==> config.mk <==
export PLATFORM = ihp-sg13g2
export DESIGN_NAME = bus_arbiter
export DESIGN_NICKNAME = d
export VERILOG_FILES = /design/src/rtl/bus_pkg.sv /design/src/rtl/arb_pick2.sv /design/src/rtl/bus_arbiter.sv
export SDC_FILE = /design/constraint.sdc
export NUM_CORES = 1
export LEC_CHECK = 0
export BUFFER_PORTS_ARGS = -buffer_cell sg13g2_buf_2
export CORE_UTILIZATION = 39
export CTS_CLUSTER_DIAMETER = 30
export DETAILED_ROUTE_END_ITERATION = 12
export PLACE_DENSITY = 0.93
export SYNTH_ARGS = -nofsm -noshare
export SYNTH_HDL_FRONTEND = slang
export SYNTH_HIERARCHICAL = 1
export SYNTH_SLANG_ARGS = --single-unit
==> constraint.sdc <==
create_clock -name clk -period 2.05 [get_ports clk]
set_input_delay 0.205 -clock clk [delete_from_list [all_inputs] [get_ports clk]]
set_output_delay 0.205 -clock clk [all_outputs]
set_load 0.03 [all_outputs]
==> src/rtl/bus_pkg.sv <==
// Shared definitions for the two-master bus arbiter: FSM encoding, strobe width
// and master index constants.
package bus_pkg;

    localparam int DS_W = 2;
    localparam int M0   = 0;
    localparam int M1   = 1;

    typedef enum logic [1:0] {
        ST_IDLE    = 2'd0,
        ST_BUSY    = 2'd1,
        ST_RECOVER = 2'd2,
        ST_HOLD0   = 2'd3
    } state_t;

endpackage

==> src/rtl/arb_pick2.sv <==
// Two-way request picker: round-robin against the last served master, or
// fixed priority with m0 winning ties.
module arb_pick2 #(
    parameter int RR = 1
) (
    input  logic [1:0] req,
    input  logic       last,
    output logic [1:0] pick
);

    always_comb begin
        pick = 2'b00;
        case (req)
            2'b01:   pick = 2'b01;
            2'b10:   pick = 2'b10;
            // last=1 means m1 was served most recently
            2'b11:   pick = ((RR != 0) && !last) ? 2'b10 : 2'b01;
            default: pick = 2'b00;
        endcase
    end

endmodule

==> src/rtl/bus_arbiter.sv <==
// Two-master arbiter in front of the slave bus: grants one master at a time,
// forwards its cycle, routes ack back and aborts cycles that are never acked.
//
//   state   | meaning
//   --------+-------------------------------------------------------------
//   IDLE    | bus free, sample both requests and pick an owner
//   BUSY    | cycle forwarded to slave, waiting for s_ack or timeout
//   RECOVER | one dead cycle after a cycle ends, masters drop req
//   HOLD0   | m0 holds the bus between locked cycles, m1 blocked
module bus_arbiter
    import bus_pkg::*;
#(
    parameter int ADDR_W  = 32,
    parameter int DATA_W  = 16,
    parameter int RR      = 1,
    parameter int TIMEOUT = 255
) (
    input  logic              clk,
    input  logic              reset,

    input  logic              m0_req,
    input  logic [ADDR_W-1:0] m0_addr,
    input  logic [DATA_W-1:0] m0_write,
    input  logic [DS_W-1:0]   m0_ds,
    input  logic              m0_rw,
    input  logic              m0_lock,
    output logic [DATA_W-1:0] m0_read,
    output logic              m0_ack,
    output logic              m0_err,

    input  logic              m1_req,
    input  logic [ADDR_W-1:0] m1_addr,
    input  logic [DATA_W-1:0] m1_write,
    input  logic [DS_W-1:0]   m1_ds,
    input  logic              m1_rw,
    output logic [DATA_W-1:0] m1_read,
    output logic              m1_ack,
    output logic              m1_err,

    output logic [ADDR_W-1:0] s_addr,
    output logic [DATA_W-1:0] s_write,
    output logic [DS_W-1:0]   s_ds,
    output logic              s_rw,
    input  logic [DATA_W-1:0] s_read,
    input  logic              s_ack,

    output logic [1:0]        grant,
    output logic              timeout_seen
);

    // A zero TIMEOUT still needs a legal one-bit timer vector.
    localparam int TMR_W = (TIMEOUT > 0) ? $clog2(TIMEOUT + 1) : 1;
    localparam logic [TMR_W-1:0] TMR_LAST = (TIMEOUT > 0) ? TMR_W'(TIMEOUT - 1) : '0;

    state_t           state, state_nx;
    logic [1:0]       grant_q, grant_nx;
    logic             last_q, last_nx;
    logic [TMR_W-1:0] timer_q, timer_nx;
    logic [1:0]       err_q, err_nx;
    logic             tseen_q, tseen_nx;
    logic [1:0]       pick;
    logic             busy;
    logic             expired;

    arb_pick2 #(.RR(RR)) u_pick (
        .req  ({m1_req, m0_req}),
        .last (last_q),
        .pick (pick)
    );

    assign busy    = (state == ST_BUSY);
    assign expired = (TIMEOUT != 0) && (timer_q == TMR_LAST);

    always_ff @(posedge clk) begin
        if (reset) begin
            state   <= ST_IDLE;
            grant_q <= 2'b00;
            last_q  <= 1'b1;
            timer_q <= '0;
            err_q   <= 2'b00;
            tseen_q <= 1'b0;
        end else begin
            state   <= state_nx;
            grant_q <= grant_nx;
            last_q  <= last_nx;
            timer_q <= timer_nx;
            err_q   <= err_nx;
            tseen_q <= tseen_nx;
        end
    end

    always_comb begin
        state_nx = state;
        grant_nx = grant_q;
        last_nx  = last_q;
        timer_nx = '0;
        err_nx   = 2'b00;
        tseen_nx = tseen_q;
        case (state)
            ST_IDLE: begin
                if (pick != 2'b00) begin
                    grant_nx = pick;
                    state_nx = ST_BUSY;
                end
            end
            ST_HOLD0: begin
                if (m0_req) begin
                    grant_nx = 2'b01;
                    state_nx = ST_BUSY;
                end else if (!m0_lock) begin
                    state_nx = ST_IDLE;
                end
            end
            ST_BUSY: begin
                // An ack landing on the expiry cycle still completes normally.
                if (s_ack) begin
                    last_nx  = grant_q[M1];
                    grant_nx = 2'b00;
                    state_nx = (grant_q[M0] && m0_lock) ? ST_HOLD0 : ST_RECOVER;
                end else if (expired) begin
                    err_nx   = grant_q;
                    tseen_nx = 1'b1;
                    grant_nx = 2'b00;
                    state_nx = ST_RECOVER;
                end else if (TIMEOUT != 0) begin
                    timer_nx = timer_q + TMR_W'(1);
                end
            end
            ST_RECOVER: begin
                state_nx = ST_IDLE;
            end
            default: begin
                state_nx = ST_IDLE;
                grant_nx = 2'b00;
            end
        endcase
    end

    // grant_q is zero outside BUSY, so the idle mux value is m0's.
    assign s_addr  = grant_q[M1] ? m1_addr  : m0_addr;
    assign s_write = grant_q[M1] ? m1_write : m0_write;
    assign s_rw    = grant_q[M1] ? m1_rw    : m0_rw;
    assign s_ds    = busy ? (grant_q[M1] ? m1_ds : m0_ds) : '0;

    assign m0_ack  = busy & s_ack & grant_q[M0];
    assign m1_ack  = busy & s_ack & grant_q[M1];
    assign m0_err  = err_q[M0];
    assign m1_err  = err_q[M1];
    assign m0_read = s_read;
    assign m1_read = s_read;

    assign grant        = grant_q;
    assign timeout_seen = tseen_q;

endmodule
Word level (Yosys, flattened, before mapping)
Index checks and enable logic that the tools add are counted.
{ "word_totals": {"ff_bits": 16, "wordCells": 53} }
{ "classes": {"add_sub_neg": 1, "n_eq_ne": 11, "muxes": 19, "n_bitwise": 6, "reduce_logical": 10} }
{ "ops": {"columns": ["operator", "n"], "rows": [
  ["two-way mux 32 bit", 1],
  ["two-way mux 2 bit", 12],
  ["two-way mux 16 bit", 1],
  ["one-hot mux 2 bit (3 select lines)", 2],
  ["adder 8 x 1 -> 8 bit, second input constant", 1],
  ["== test 2 bit, second input constant", 4],
  ["== test 8 bit, second input constant", 1],
  ["one-hot mux 2 bit (4 select lines)", 1],
  ["OR reduction 4 bit", 2],
  ["AND reduction 3 bit", 2],
  ["== test 2 x 1 -> 1 bit, second input constant", 2],
  ["!= test 2 bit, second input constant", 2],
  ["AND reduction 4 bit", 1],
  ["AND 1 bit", 3],
  ["!= test 3 x 2 -> 1 bit, second input constant", 1],
  ["!= test 3 bit, second input constant", 1],
  ["NOT 1 bit", 3],
  ["nonzero test 3 bit", 1],
  ["logical NOT 2 bit", 1],
  ["two-way mux 1 bit", 2],
  ["AND reduction 2 bit", 1],
  ["nonzero test 2 bit", 1],
  ["logical AND 1 bit", 1]
]} }

Longest topological paths before layout
{ "logic_depth": {"depth_word": 5, "mapped_depth": 6} }

By module
Netlist, hierarchy kept.
{ "modules_own_cells": {"columns": ["module", "n_inst", "cells_each", "area_each_um2"], "rows": [
  ["bus_arbiter", 1, 190, 2745.1],
  ["arb_pick2", 1, 4, 32.7]
]} }

Worst setup path after synthesis
OpenSTA, ideal clock, no wires.
{ "synth_path": {"path_kind": "reg2out", "startpoint": "reg grant_q[1], in the netlist grant[1]", "endpoint": "out s_ds[0]", "arrival_ps": 860, "required_ps": 1845, "slack_ps": 985, "path_stages_with_launch": 5, "n_path_buf": 2, "cell_sequence": "dfrbpq_1 buf_1 buf_2 nand2_1 a21oi_1"} }
{ "synth_via": {"elab_chain_len": 2} }
{ "synth_rtl": {"columns": ["element", "line", "text"], "rows": [
  ["start: declaration", "bus_arbiter.sv:56", "logic [1:0] grant_q, grant_nx;"],
  ["start signal: assignment", "bus_arbiter.sv:84", "grant_q <= grant_nx;"],
  ["two-way mux 2 bit (2 in a row)", "bus_arbiter.sv:143", "assign s_ds = busy ? (grant_q[M1] ? m1_ds : m0_ds) : '0;"],
  ["end: declaration", "bus_arbiter.sv:42", "output logic [DS_W-1:0] s_ds,"]
]} }
Every way passes these cells.

Final worst setup path
{ "layout_path": {"startpoint": "reg grant_q[1], in the netlist grant[1]", "endpoint": "out s_write[1]"} }
{ "layout_via": {"elab_chain_len": 1} }
{ "layout_rtl": {"columns": ["element", "line", "text"], "rows": [
  ["two-way mux 16 bit", "bus_arbiter.sv:141", "assign s_write = grant_q[M1] ? m1_write : m0_write;"],
  ["end: declaration", "bus_arbiter.sv:41", "output logic [DATA_W-1:0] s_write,"]
]} }
Every way passes these cells.

==> results by group <==
Outcome
  • Status: finished clean

CTS
  • Clock Sinks: 16
  • Postcts setup bufs: 0
  • Worst-skew pair later-pin latency: 0.18 ns
  • CTS Buf Count: 5
  • CTS tree: built
  • Root buf cell: buf_4
  • CTS max path bufs: 2
  • Hold Buf Count CTS: 0
  • H-tree depth: 2
  • Post-cts sizing count: 0
  • Worst-path clk slew: around 0.040 ns

Global routing
  • Most used routing layer: Metal2
  • GR Util All Layers: 9.55%
  • Antenna violations before repair: 0
  • Grt Metal2 use: 24.4%
  • GR Util Metal4: less than 1%
  • Pin count of the biggest net entering global routing: 9
  • GR Layer Usage Metal3: 14.9%
  • Gr ovfl total: 0
  • Vias in the first global route: 1,864
  • First-pass GRT wire length: about 15,000 microns

STA
  • RSZ-0062 raised after global routing: false
  • Max-fanout violation count: 0
  • Slew of the pin with the lowest slew margin: 0.215 ns
  • Clk_skew: 0.00496 ns
  • Hold Vio Cnt, Final: 0
  • TNS Setup: 0 ns
  • Slew HR: ~91%
  • Final worst path period share: 70.8%
  • Tmin final: 1.45 ns
  • Max Freq: 689 MHz
  • Max-slew violations: 0
  • Setup violators final: 0

Worst setup path
  • Startpoint types: flop
  • CP peak stage delay: 0.26 ns
  • Critical Path Most Common Cell: buf_1
  • Worst path slowest cell: dfrbpq_1
  • Crit path kind: flop to primary output
  • Worst-path cell chain: buf_1 > buf_1 > mux2_1 > buf_2
  • Critical path data arrival time: 1.25 ns
  • Crit Path Max Fanout: 8
  • Worst reg2reg path depth: 5
  • Required time worst endpoint: 1.85 ns
  • CP Capture Type: primary output

Final layout
  • Share of cells above drive strength 1: 49.4%
  • N_diodes: 0
  • Most frequent cells in the layout: buf_2, mux2_1, a21oi_1, dfrbpq_1, tiehi
  • Final Non-Filler Cells: 352
  • Final Core Density: 63.8%
  • Multi-input gate area: 1620 sq um
  • Commonest non-fill, non-tap cell in the layout: buf_2
  • Area grow syn2layout: 53.0%
  • Finished layout cell area: ~4300 sq um
  • FF+latch area: 784 sq um
  • Nets: 478
  • Fillers: 366

Power and ir drop
  • Maximum VDD drop: ~0.0026 V
  • Static Leakage: 179 nW
  • PD cells: 237 nW/um^2

Floorplan
  • DIE HEIGHT: 119 microns
  • Tap Cells: 0
  • Row cnt: 21
  • Die ar.: 14,300 sq um
  • Core Area: between 6000 and 7000 sq um
  • Initial Util: 41.7%
  • Die X: about 120 microns
  • Top Ports: 214

Detailed routing
  • Initial DRC count: 91
  • DR vias: between 1,500 and 2,000
  • Final WL: 10,500 microns
  • Residual DRC: 0
  • Via density: 5.27
  • Wirelength per Cell: 29.9 microns
  • DR pass1 iterations: 4
  • Post-DRT Antenna Nets: 0

Placed design
  • Port bufs: 165
  • HPWL Detailed: between 9000 and 10,000 microns
  • Routability Congestion: 0.528
  • Inst Count DP: roughly 350
  • Area post-placement: 4180 sq um

Hold path
  • Min-delay worst type: primary input to flop
  • Hold depth: 2

Logic synthesis
  • Synth Register Bits: 16
  • Cell variety after synth: 28
  • YS warnings: 4
  • Netlist Area Pre-Place: 2780 sq um
  • Mapped Avg Cell Area: 14.3 sq um
  • Seq/Total Area, Yosys: 28.2%
  • Cells after synthesis: 194

Flow run
  • Max-cap violations: 0
==> logic make-up (layout without fill, tap and decap cells) <==
group                  after synthesis  count (layout)  share of synthesized area, %
buffers and inverters               52             195                          13.1
AND/OR/NAND/NOR                     47              47                          16.1
other                                1              16                         0.261
flip-flops                          16              16                          28.2
multiplexers                        49              49                          32.0
AO/OA/AOI/OAI                       29              29                          10.3
==> Yosys cell counts <==
cell type | count | area [sq um]
inv_1 | 13 | 70.8
nand2b_1 | 3 | 27.2
nand2_2 | 1 | 10.9
a21o_1 | 1 | 12.7
a21oi_1 | 16 | 145
a221oi_1 | 3 | 43.5
tiehi | 1 | 7.26
and2_1 | 5 | 45.4
nand3b_1 | 2 | 25.4
buf_1 | 34 | 247
or3_1 | 2 | 25.4
nand2b_2 | 1 | 14.5
nor4_1 | 2 | 21.8
buf_2 | 5 | 45.4
and4_1 | 1 | 14.5
a22oi_1 | 2 | 21.7
nand2_1 | 10 | 72.6
dfrbpq_1 | 16 | 784
nand3_1 | 3 | 27.2
mux2_1 | 49 | 889
nor2_1 | 6 | 43.5
nor3_1 | 3 | 27.2
and3_1 | 2 | 25.4
and4_2 | 1 | 16.3
nor2b_1 | 2 | 18.1
o21ai_1 | 7 | 63.5
nor2_2 | 1 | 10.9
nand4_1 | 2 | 21.8
==> where the power goes <==
group          internal (W)  switching, W
combinational      0.000187      0.000212
clock             0.0000892     0.0000716
sequential         0.000437    0.00000875
total              0.000714      0.000292
==> stage by stage <==
step	power [W]	worst slack [ns]	hold WS [ns]
2_1_floorplan	0.000723	0.985	0.261
3_3_place_gp	0.000837	0.849	0.275
3_5_place_dp	0.000848	0.799	0.303
4_1_cts	0.00101	0.589	0.186
5_1_grt	0.00105	0.499	0.189
6_report	0.00101	0.598	0.198
==> flip-flops by register name, indices dropped and copies added, names as in the netlist <==
| name | flops |
|---|---|
| err_q | 2 |
| timeout_seen | 1 |
| grant | 2 |
| timer_q | 8 |
| last_q | 1 |
| state | 2 |
==> layout make-up <==
type,count,share of cell area (%)
Tie cell,16,2.73
Sequential cell,16,18.4
Multi-Input combinational cell,125,38.2
Inverter,13,1.66
Timing Repair Buffer,177,37.3
Clock buffer,5,1.71
==> routing by layer <==
layer | routed length, microns | vias to the layer above
Metal1 | - | 961
Metal2 | 5460 | 854
Metal3 | 4910 | 39
Metal4 | 143 | 2
Metal5 | 34 | -
==> worst paths after layout <==
check | start | to | slack, ns
worst max-delay path | grant[1] | s_write[1] | 0.60
worst min-delay path | reset | grant[1] | 0.20
worst max register to register | state[1] | timer_q[0] | 1.02
worst min register to register | timeout_seen | timeout_seen | 0.31
==> critical path: cells and delay by family (launching register included) <==
family,cells,cell delay [ns]
buffers and inverters,3,0.58
DFF,1,0.26
muxes,1,0.23
No activity file was read; power rests on OpenSTA's default activity.
